File: src/rtl/input_debounce.sv
// input_debounce: pin synchronizer plus stability filter with edge strobes and a saturating glitch counter
module input_debounce #(
   parameter int SYNC_STAGES = 2,
   parameter int FILTER_LEN  = 16,
   parameter int INIT_LEVEL  = 0,
   parameter int INVERT      = 0
) (
   input  logic        clk,
   input  logic        rst,
   input  logic        din,
   input  logic        glitch_clr,
   output logic        dout,
   output logic        rise,
   output logic        fall,
   output logic [15:0] glitch_cnt
);
   localparam int CW = $clog2(FILTER_LEN + 1);
   localparam logic INV = INVERT[0];
   localparam logic INIT = INIT_LEVEL[0];
   localparam logic [CW-1:0] LAST = CW'(FILTER_LEN - 1);
   logic [SYNC_STAGES-1:0] sync;
   logic [CW-1:0] cnt;
   logic s;
   logic abort;
   assign s = sync[SYNC_STAGES-1] ^ INV;
   // a pending transition that collapses back to the held level is a rejected glitch
   assign abort = (s == dout) && (cnt != '0);
   always_ff @(posedge clk) begin
      if (rst) begin
         sync       <= {SYNC_STAGES{INIT ^ INV}};
         dout       <= INIT;
         rise       <= 1'b0;
         fall       <= 1'b0;
         cnt        <= '0;
         glitch_cnt <= '0;
      end else begin
         sync <= {sync[SYNC_STAGES-2:0], din};
         rise <= 1'b0;
         fall <= 1'b0;
         if (s == dout)
            cnt <= '0;
         else if (cnt == LAST) begin
            dout <= s;
            cnt  <= '0;
            rise <= s;
            fall <= ~s;
         end else
            cnt <= cnt + 1'b1;
         if (glitch_clr)
            glitch_cnt <= '0;
         else if (abort && glitch_cnt != 16'hFFFF)
            glitch_cnt <= glitch_cnt + 16'd1;
      end
   end
endmodule
File: config.mk
export PLATFORM = ihp-sg13g2
export DESIGN_NAME = input_debounce
export DESIGN_NICKNAME = d
export VERILOG_FILES = /design/src/rtl/input_debounce.sv
export SDC_FILE = /design/constraint.sdc
export NUM_CORES = 1
export LEC_CHECK = 0
export BUFFER_PORTS_ARGS = -buffer_cell sg13g2_buf_2
export CAP_MARGIN = 20
export CORE_ASPECT_RATIO = 0.75
export CORE_MARGIN = 17
export CORE_UTILIZATION = 40
export CTS_CLUSTER_DIAMETER = 150
export CTS_CLUSTER_SIZE = 4
export DETAILED_ROUTE_END_ITERATION = 10
export MAX_ROUTING_LAYER = Metal4
export SLEW_MARGIN = 20
export SYNTH_ARGS = -nofsm -noshare
export SYNTH_HDL_FRONTEND = slang
export SYNTH_SLANG_ARGS = --single-unit
File: constraint.sdc
create_clock -name clk -period 1.65 [get_ports clk]
set_clock_uncertainty 0.15 [all_clocks]
set_input_delay 0 -clock clk [delete_from_list [all_inputs] [get_ports clk]]
set_output_delay 0 -clock clk [all_outputs]
set_load 0.01 [all_outputs]
# Word level (Yosys, flattened, before mapping)
# Index checks and enable logic that the tools add are counted.
dict set report word_totals {
  regBits 26
  input_bits 4
  output_inout_bits 19
  elab_cells 21
}
dict set report op_classes {
  addsub 2
  n_eq_ne 3
  n_bitwise 3
  n_reduce_logical 7
}
# operator count
set op_table {}
lappend op_table {{$add A16 B1 Y16 const B} 1}
lappend op_table {{$ne A16 B16 Y1 const B} 1}
lappend op_table {{$reduce_or A3 Y1} 2}
lappend op_table {{$add A5 B1 Y5 const B} 1}
lappend op_table {{$eq A5 B4 Y1 const B} 1}
lappend op_table {{$reduce_bool A5 Y1} 1}
lappend op_table {{$not A1 Y1} 3}
lappend op_table {{$logic_and A1 B1 Y1} 2}
lappend op_table {{$reduce_and A2 Y1} 1}
lappend op_table {{$reduce_or A2 Y1} 1}
lappend op_table {{$eq A1 B1 Y1} 1}

# Longest topological paths before layout
# Gate-level depths: netlist of run 1.
dict set report logic_depth {
  depth_word 3
  mapped_depth 6
  mapped_depth_nobuf 5
}

# Worst setup path after synthesis of run 1
# No wires, ideal clock.
dict set report synth_path {
  path_type {register to register}
  startpoint {register glitch_cnt[3]}
  endpoint {register glitch_cnt[13]}
  setup_time_ps 120
  arrival_ps 1084
  t_required_ps 1380
  slack_ps 296
  stages_incl_launch_ff 6
  period_less_slack_ps 1354
  path_cell_list {dfrbpq_1 -> and4_1 -> nand4_1 -> nor4_2 -> a21oi_1 -> nand2b_1}
}
dict set report synth_between {
  elab_chain_len 2
  elab_cells_between_ends 3
  classes_between {add/sub (1); eq/ne (1); reduce/logical (1)}
}
# element line_no
set synth_lines {}
lappend synth_lines {{start, declared} 15} ;# output logic [15:0] glitch_cnt
lappend synth_lines {{start signal, assigned} 52} ;# glitch_cnt <= glitch_cnt + 16'd1;
lappend synth_lines {{parallel branches: the longest is 2 deep, another holds $add A16 B1 Y16} --}
# Parallel ways; which one is timed is not known.
# A chain may end at the register's enable or synchronous reset.

# Worst setup path in the final report of run 1
dict set report layout_path {
  startpoint {register glitch_cnt[8]}
  endpoint {register glitch_cnt[1]}
}
dict set report layout_between {
  elab_chain_len 2
}
# element line_no
set layout_lines {}
lappend layout_lines {{$ne A16 B16 Y1} 51} ;# else if (abort && glitch_cnt != 16'hFFFF)
lappend layout_lines {{$logic_and A1 B1 Y1} 51}
# No other way between the ends.

==> impl_summary.log, run 1 <==
[metrics] clock latency at the later pin of the worst-skew pair: about 190 ps
[metrics] endpoint class of the critical path: flop
[metrics] detailed-route via count: 1,008
[metrics] clock edge transition at the registers on the reported setup and hold paths: 50 ps
[metrics] largest stage delay on the critical path: about 240 ps
[metrics] WL final: ~3800 um
[metrics] Mapped Area: 0.002293 mm^2
[metrics] residual DRC count: 0
[metrics] Final period util: 88.47%
[metrics] number of placed instances, taps included: 178
[metrics] total of flip-flops plus latches after synthesis: 26
[metrics] Setup WS post-layout: ~190 ps
[metrics] depth of the worst hold-timing path: 1
[metrics] achievable clock frequency: 685.0 MHz
[metrics] pins over their fanout limit: 0
[metrics] sum of Metal3 wire segment lengths after detailed routing: around 1600 um
[metrics] Final TNS setup: 0 ps
[metrics] buffer and inverter count on the worst path: 1
[metrics] critical path peak fanout: 7
[metrics] area after detailed placement: between 0.002 and 0.003 mm^2
[metrics] vias per cell: about 5.4
[metrics] quantity of hold-fixing buffers added after cts: 3
[metrics] destination of the worst register-to-register timing path: glitch_cnt[1]
[metrics] pin count of the biggest net entering global routing: 9
[metrics] I/O Buffers: 22
[metrics] Avg Cell Area, Syn: approximately 18 um^2
[metrics] largest area contributor in the synthesized netlist: sg13g2_dfrbpq_1
[metrics] leakage power figure: roughly 0.16 uW
[metrics] post-DR wirelength/cell: 20.24 um
[metrics] amount of wire on Metal4 after detailed routing: 28 um
[metrics] Max transition margin: 90.37%
[metrics] Required @ worst endpoint: 1570 ps
[metrics] Crit path depth: 6
[metrics] yosys warns: 1
[metrics] global route total overflow: 0
[metrics] tap cells: 0
[metrics] total power after layout: ~1100 uW
[metrics] drt initial violations: 90
[metrics] number of detailed-route iterations in the first pass: 4
[metrics] Die Y-Extent: ~100 um
[metrics] total number of placement rows: 16
[metrics] transition time of the tightest slew-check pin: around 240 ps
[metrics] fraction of final layout cells with drive strength greater than 1: around 16%
[metrics] Total GRT Usage: 6.821%
[metrics] root buf cell: sg13g2_buf_4
[metrics] uppermost metal layer occupied by signal nets: Metal4
[metrics] core outline area: between 0.005 and 0.006 mm^2
[metrics] total CTS buffers: 5
[metrics] top area cells in the synthesized netlist: sg13g2_dfrbpq_1 (56%), sg13g2_xnor2_1 (5.1%), sg13g2_nand3_1 (4.4%)
[metrics] area of all placed cells without fillers: 0.002812 mm^2
[metrics] sequential cell area fraction in the yosys report: 55.54%
[metrics] length of routed wiring on Metal2: ~2200 um
[metrics] cell family with the largest share of critical-path delay: simple AND/OR/NAND/NOR gates
[metrics] worst min-delay path startpoint: sync[0]
[metrics] via count of the first global-routing pass: 1,108
[metrics] CTS tree: done
[metrics] min Tclk post-route: between 1000 and 1500 ps
[metrics] reg2reg path depth: 6
[metrics] cell with the largest stage delay on the worst path: sg13g2_dfrbpq_1
[metrics] worst slack at placement: between 200 and 250 ps
[metrics] pwr dens: 400.9 mW/mm^2
[metrics] startpoint of the worst register-to-register path: glitch_cnt[8]
[metrics] final hold violation count: 0
[metrics] area share of the largest cell type after synthesis: 55.54%
[metrics] boundary pin count: 23
[metrics] number of max-capacitance violations reported: 0
[metrics] count of distinct cell types in the synthesized netlist: 27
[metrics] P&R area growth vs syn: 22.63%
[metrics] endpoints failing setup: 0
[metrics] detailed placement HPWL: 3026 um
[metrics] type of the setup path with the least slack: flop to flop
[metrics] Cell Count, Final, Fillers Out: approximately 190
[metrics] worst vdd ir: approximately 2.8 mV
[metrics] outcome: finished, final reports clean
[metrics] antenna violations before repair: 0
[metrics] endpoint of the worst hold-timing path: sync[1]
[metrics] routability congestion estimate from global placement: 0.5764
[metrics] setup slack of the most critical reg-to-reg path: between 150 and 200 ps
[metrics] initial core utilization: a little over two fifths
[metrics] Final Max Tran Viols: 0
[metrics] floorplan die width: 121.4 um
[metrics] setup repair after global routing missed its margin: false
[metrics] wire length of the first global-routing pass: 6422 um
[metrics] CP cell instances: nand3_1 -> nor3_2 -> buf_1 -> a21oi_2 -> a21o_1 -> a21oi_1
[metrics] number of buffers on the longest clock path: 2
[metrics] number of sinks handled by clock tree synthesis: 26
[metrics] Final nets: approximately 190
[metrics] H-tree depth: 2
[metrics] antenna diode count: 0
[metrics] # Post-CTS Setup Buffers: 0
[metrics] count of mapped cells out of synthesis: 130
[metrics] post_cts resized: 0
[metrics] Arr. time, crit path: about 1400 ps
[metrics] Hold Crit Class: flop to flop
[metrics] DIE AREA: approximately 0.012 mm^2
[metrics] number of nets still failing antenna checks after routing: 0
[metrics] startpoint type of the worst setup path: flop
worst max-delay path by stage:
stage                        from        endpoint  slack, ps
CTS                 glitch_cnt[8]   glitch_cnt[1]        210
finish              glitch_cnt[8]   glitch_cnt[1]        190
global route        glitch_cnt[8]   glitch_cnt[2]         80
detailed placement  glitch_cnt[8]   glitch_cnt[1]        230
global placement    glitch_cnt[3]  glitch_cnt[13]        310
floorplan           glitch_cnt[3]  glitch_cnt[13]        300
cell usage after synthesis, drive strengths merged:
cell type / n
and4: 2
o21ai: 1
a221oi: 1
and2: 4
or2: 3
a21o: 6
or3: 1
a21oi: 11
buf: 4
nand2: 4
xnor2: 8
nand4: 3
tiehi: 1
nor2: 13
nand3: 11
inv: 11
and3: 1
nor4: 7
dfrbpq: 26
nor2b: 2
nand2b: 2
xor2: 3
nor3: 5
cells by family after synthesis:
kind of cell | synth area share, %
flops | 55.54
buf+inv | 3.956
simple gates | 24.29
compound gates | 8.940
other cells | 0.3165
xor+xnor | 6.962
flip-flops by register name, summed over array words and instances (netlist names):
| register | flops |
|---|---|
| glitch_cnt | 16 |
| cnt | 5 |
| sync | 2 |
| dout | 1 |
| fall | 1 |
| rise | 1 |
layout make-up:
type,instances,area [um^2]
Sequential cell,26,1274
Fill cell,309,2442
Clock inverter,2,10.89
Inverter,11,59.88
Tie cell,26,188.7
Timing Repair Buffer,30,284.9
Multi-Input combinational cell,88,921.7
Clock buffer,5,72.58
placed cells by master (no fill, tap or decap), drive strengths merged, types with 4 or more instances in the layout:
cell | Yosys | final
buf | 4 | 32
dfrbpq | 26 | 26
tiehi | 1 | 26
inv | 11 | 13
nor2 | 13 | 13
nand3 | 11 | 11
a21oi | 11 | 11
xnor2 | 8 | 8
nor4 | 7 | 7
a21o | 6 | 6
nor3 | 5 | 5
and2 | 4 | 4
nand2 | 4 | 4
power by group:
| group | switching [uW] | internal [uW] | total (uW) |
|---|---|---|---|
| Sequential | 1.60 | 853 | 854 |
| Combinational | 16.6 | 10.1 | 26.7 |
| Clock | 131 | 116 | 246 |
| Total | 149 | 978 | 1130 |
layer usage:
metal / vias up / GRT usage, %
Metal3: 13 / 7.494
Metal2: 440 / 12.75
Metal4: 0 / 0
Metal1: 555 / -
Metal5: - / -
stage by stage:
stage | hold WS, ps | utilization (%)
global placement | -2.278 | 51.00
detailed placement | 0.8628 | 51.00
CTS | 117.2 | 53.52
floorplan | -97.28 | -
finish | 114.7 | 53.52
global route | 129.2 | 53.52
Power figures use the tool's default switching activity.
==> inputs of run 2 (changes only) <==
GPL_ROUTABILITY_DRIVEN = 0   (was unset)
clock period = 1.8 ns   (was 1.65 ns; I/O delays follow)
==> run 2 against run 1 <==
Total power shrank 8.1%. Via count shrank 0.89%. Combinational power fell by 8.2%. Sequential power fell by 8.3%. Global-route usage is 0.14 points lower. Maximum frequency fell by 7.6%. Worst hold slack worse by 2.1 ps. Critical endpoint is now glitch_cnt[5]. Flip-flop and latch count unchanged. Register-to-register slack better by 30 ps. Routed wire length decreased by 1.6%. Sequential share of layout area increased by 0.35 points. Clock-buffer cell count is the same.
==> impl_summary.log, run 2 (synthesized netlist as in run 1, its figures left out) <==
[metrics] total CTS buffers: 5
[metrics] pins over their fanout limit: 0
[metrics] DIE AREA: roughly 0.012 mm^2
[metrics] Required @ worst endpoint: 1720 ps
[metrics] Final Max Tran Viols: 0
[metrics] outcome: finished, final reports clean
[metrics] Total GRT Usage: about 6.7%
[metrics] fillers: 310
[metrics] residual DRC count: 0
[metrics] clock latency at the later pin of the worst-skew pair: approximately 190 ps
[metrics] amount of wire on Metal4 after detailed routing: slightly below 50 um
[metrics] total number of placement rows: 16
[metrics] detailed placement HPWL: 2899 um
[metrics] area of all placed cells without fillers: approximately 0.0028 mm^2
[metrics] antenna violations before repair: 0
[metrics] most frequent cells in the layout: sg13g2_dfrbpq_1 (26), sg13g2_tiehi (26), sg13g2_buf_2 (22)
[metrics] setup repair after global routing missed its margin: false
[metrics] type of the setup path with the least slack: flop to flop
[metrics] worst vdd ir: roughly 2.4 mV
[metrics] boundary pin count: 23
[metrics] pwr dens: between 300 and 400 mW/mm^2
[metrics] Hold Slack: approximately 110 ps
[metrics] floorplan die width: roughly 120 um
[metrics] number of detailed-route iterations in the first pass: 4
[metrics] I/O Buffers: 22
[metrics] post_cts resized: 0
[metrics] endpoint class of the critical path: flop
[metrics] H-tree depth: 2
[metrics] number of buffers on the longest clock path: 2
[metrics] WL final: between 3000 and 4000 um
[metrics] Die Y-Extent: 99.58 um
[metrics] Max transition margin: between 70% and 80%
[metrics] drt initial violations: 44
[metrics] Final period util: 87.77%
[metrics] post-DR wirelength/cell: 20.24 um
[metrics] utilization of the core after routing: approximately 53%
[metrics] largest registers: glitch_cnt x16, cnt x5, sync x2
[metrics] length of routed wiring on Metal2: around 2100 um
[metrics] tap cells: 0
[metrics] Hold Crit Class: flop to flop
[metrics] achievable clock frequency: between 600 and 700 MHz
[metrics] CTS tree: done
[metrics] Top reg by flops: glitch_cnt
[metrics] area after detailed placement: 0.002658 mm^2
[metrics] detailed-route via count: 999
[metrics] Arr. time, crit path: around 1500 ps
[metrics] Final TNS setup: 0 ps
[metrics] sum of Metal3 wire segment lengths after detailed routing: 1572 um
[metrics] root buf cell: sg13g2_buf_4
[metrics] wire length of the first global-routing pass: 6364 um
[metrics] final hold violation count: 0
[metrics] core outline area: between 0.005 and 0.006 mm^2
[metrics] clock edge transition at the registers on the reported setup and hold paths: approximately 50 ps
[metrics] startpoint type of the worst setup path: flop
[metrics] initial core utilization: a little over two fifths
[metrics] vias per cell: between 5 and 6
[metrics] pin count of the biggest net entering global routing: 9
[metrics] critical path peak fanout: 8
[metrics] leakage power figure: about 0.16 uW
[metrics] antenna diode count: 0
[metrics] P&R area growth vs syn: 21.68%
[metrics] transition time of the tightest slew-check pin: around 560 ps
[metrics] Final nets: roughly 190
[metrics] number of max-capacitance violations reported: 0
[metrics] number of flip-flops under the largest register name: 16
[metrics] number of nets still failing antenna checks after routing: 0
[metrics] endpoints failing setup: 0
[metrics] fraction of final layout cells with drive strength greater than 1: between 10% and 20%
[metrics] via count of the first global-routing pass: ~1,000
[metrics] number of sinks handled by clock tree synthesis: 26
[metrics] global route total overflow: 0
[metrics] min Tclk post-route: 1580 ps
-- run 2: path summary, 6_finish.rpt --
kind	start	slack [ps]	cells after the start	to
setup / recovery	glitch_cnt[8]	220	5	glitch_cnt[5]
hold reg to reg	sync[0]	110	1	sync[1]
hold / removal	sync[0]	110	1	sync[1]
setup reg to reg	glitch_cnt[8]	220	5	glitch_cnt[5]
-- run 2: critical path, cell delays in order (launching register included) --
cell	delay, ps
sg13g2_dfrbpq_1	250
sg13g2_nand3_1	210
sg13g2_nor3_2	270
sg13g2_a221oi_1	320
sg13g2_a21o_1	190
sg13g2_a21oi_1	70
-- run 2: through the flow --
| stage | worst slack, ps | instances | power [uW] |
|---|---|---|---|
| final | 220.2 | 185 | 1036 |
| after global routing | 100.4 | 185 | 1070 |
| after CTS | 228.7 | 185 | 1046 |
| after detailed placement | 237.9 | 175 | 813.8 |
| after global placement | 303.4 | 175 | 813.2 |
| after floorplan | 446.4 | 155 | 807.9 |
-- run 2: power breakdown --
| part | switching (uW) | internal [uW] | total [uW] |
|---|---|---|---|
| Combinational | 15.2 | 9.26 | 24.5 |
| Clock | 122 | 106 | 228 |
| Sequential | 1.44 | 781 | 783 |
-- run 2: layout make-up --
class / count / area [um^2] / share of cell area [%]
Clock buffer: 5 / 72.58 / 2.601
Sequential cell: 26 / 1274 / 45.64
Inverter: 11 / 59.88 / 2.146
Timing Repair Buffer: 27 / 263.1 / 9.428
Tie cell: 26 / 188.7 / 6.762
Clock inverter: 2 / 10.89 / 0.3901
Multi-Input combinational cell: 88 / 921.7 / 33.03
-- run 2: timing repair --
action,in CTS,in global routing
hold buffers,3,0
endpoints found under the hold margin,14,0
setup buffers,0,0
-- run 2: metal layers --
metal | track usage (%) | vias up | share of wire, %
Metal2 | 12.59 | 437 | 57
Metal3 | 7.251 | 13 | 42
Metal1 | - | 549 | -
Metal4 | 0 | 0 | 1.3
Metal5 | - | - | 0
==> inputs of run 3 (changes only) <==
PLACE_DENSITY_LB_ADDON = 0.08   (was unset)
==> run 3 against run 2 <==
Sequential power about the same. Combinational power about the same. Flip-flop and latch count unchanged. Total power decreased by 0.30%. Critical path depth unchanged. Clock power about the same. Maximum frequency increased by 2.0%.
==> impl_summary.log, run 3 (synthesized netlist as in run 1, its figures left out) <==
[metrics] fraction of final layout cells with drive strength greater than 1: between 10% and 20%
[metrics] number of nets still failing antenna checks after routing: 0
[metrics] Max transition margin: between 70 and 80%
[metrics] cell with the largest stage delay on the worst path: sg13g2_a221oi_1
[metrics] leakage power figure: 0.1652 uW
[metrics] core outline area: 0.005255 mm^2
[metrics] Die Y-Extent: approximately 100 um
[metrics] Final period util: a little under nine tenths
[metrics] most frequent cells in the layout: sg13g2_dfrbpq_1 (26), sg13g2_tiehi (26), sg13g2_buf_2 (22)
[metrics] floorplan die width: 121.4 um
[metrics] final hold violation count: 0
[metrics] quantity of hold-fixing buffers added after cts: 3
[metrics] achievable clock frequency: between 600 and 700 MHz
[metrics] Top reg by flops: glitch_cnt
[metrics] WL final: between 3000 and 4000 um
[metrics] largest stage delay on the critical path: approximately 310 ps
[metrics] number of flip-flops under the largest register name: 16
[metrics] number of max-capacitance violations reported: 0
[metrics] critical path peak fanout: 8
[metrics] clock latency at the later pin of the worst-skew pair: roughly 200 ps
[metrics] total power after layout: around 1000 uW
[metrics] boundary pin count: 23
[metrics] utilization of the core after routing: between 50% and 60%
[metrics] post_cts resized: 0
[metrics] CP cell instances: nand3_1 -> nor3_2 -> a221oi_1 -> a21o_1 -> a21oi_1
[metrics] number of sinks handled by clock tree synthesis: 26
[metrics] endpoints failing setup: 0
[metrics] residual DRC count: 0
[metrics] largest registers: glitch_cnt x16, cnt x5, sync x2
[metrics] Final nets: 189
[metrics] startpoint type of the worst setup path: flop
[metrics] Hold Crit Class: flop to flop
[metrics] Total GRT Usage: approximately 6.2%
[metrics] antenna violations before repair: 0
[metrics] tap cells: 0
[metrics] pwr dens: 370.0 mW/mm^2
[metrics] clock edge transition at the registers on the reported setup and hold paths: ~50 ps
[metrics] post-DR wirelength/cell: roughly 19 um
[metrics] root buf cell: sg13g2_buf_4
[metrics] detailed placement HPWL: between 2000 and 3000 um
[metrics] wire length of the first global-routing pass: about 5800 um
[metrics] P&R area growth vs syn: 21.68%
[metrics] DIE AREA: about 0.012 mm^2
[metrics] Hold Slack: 111.8 ps
[metrics] Arr. time, crit path: about 1500 ps
[metrics] worst vdd ir: ~2.5 mV
[metrics] global route total overflow: 0
[metrics] transition time of the tightest slew-check pin: between 500 and 600 ps
[metrics] number of detailed-route iterations in the first pass: 4
[metrics] vias per cell: between 5 and 6
[metrics] Final Max Tran Viols: 0
[metrics] outcome: finished, final reports clean
[metrics] H-tree depth: 2
[metrics] CTS tree: done
[metrics] via count of the first global-routing pass: 1,013
[metrics] number of buffers on the longest clock path: 2
[metrics] endpoint class of the critical path: flop
[metrics] antenna diode count: 0
[metrics] total CTS buffers: 5
[metrics] initial core utilization: 43.65%
[metrics] type of the setup path with the least slack: flop to flop
[metrics] I/O Buffers: 22
[metrics] detailed-route via count: 970
[metrics] pin count of the biggest net entering global routing: 9
[metrics] # Post-CTS Setup Buffers: 0
[metrics] drt initial violations: 28
[metrics] pins over their fanout limit: 0
[metrics] Required @ worst endpoint: 1720 ps
[metrics] setup repair after global routing missed its margin: false
[metrics] total number of placement rows: 16
[metrics] min Tclk post-route: 1549 ps
[metrics] Final TNS setup: 0 ps
## run 3: path summary, 6_finish.rpt
path	from	to	slack, ps	cells past startpoint
worst max-delay path	glitch_cnt[8]	glitch_cnt[4]	250	5
worst min-delay path	sync[0]	sync[1]	110	1
worst max register to register	glitch_cnt[8]	glitch_cnt[4]	250	5
worst min register to register	sync[0]	sync[1]	110	1
## run 3: per-layer routing
layer,wire length (um),global-route usage [%],part of all wire (%)
Metal4,24,0,0.70
Metal5,0,-,0
Metal2,1884,11.12,55
Metal3,1541,7.191,45
## run 3: power by group
part / switching (uW) / internal [uW]
registers: 1.48 / 782
logic: 14.9 / 9.26
clock network: 119 / 106
## run 3: layout make-up
| class | instances | area (um^2) |
|---|---|---|
| repair buffers | 27 | 263.1 |
| tie cells | 26 | 188.7 |
| clock buffers | 5 | 72.58 |
| inverters | 11 | 59.88 |
| clock inverters | 2 | 10.89 |
| fillers | 294 | 2464 |
| flip-flops and latches | 26 | 1274 |
| multi-input cells | 88 | 921.7 |
## run 3: critical path, delay by kind of cell (launching register included)
family             cells  cell delay [ps]
and+or+nand+nor        2              460
DFF                    1              240
AOI/OAI and AO/OA      3              560
## run 3: through the flow
stage | area, um^2 | setup WS, ps | instances
after floorplan | 2475 | 446.4 | 155
after global placement | 2658 | 275.2 | 175
after detailed placement | 2658 | 241.5 | 175
after CTS | 2791 | 223.8 | 185
after global routing | 2791 | 111.1 | 185
final | 2791 | 250.9 | 185
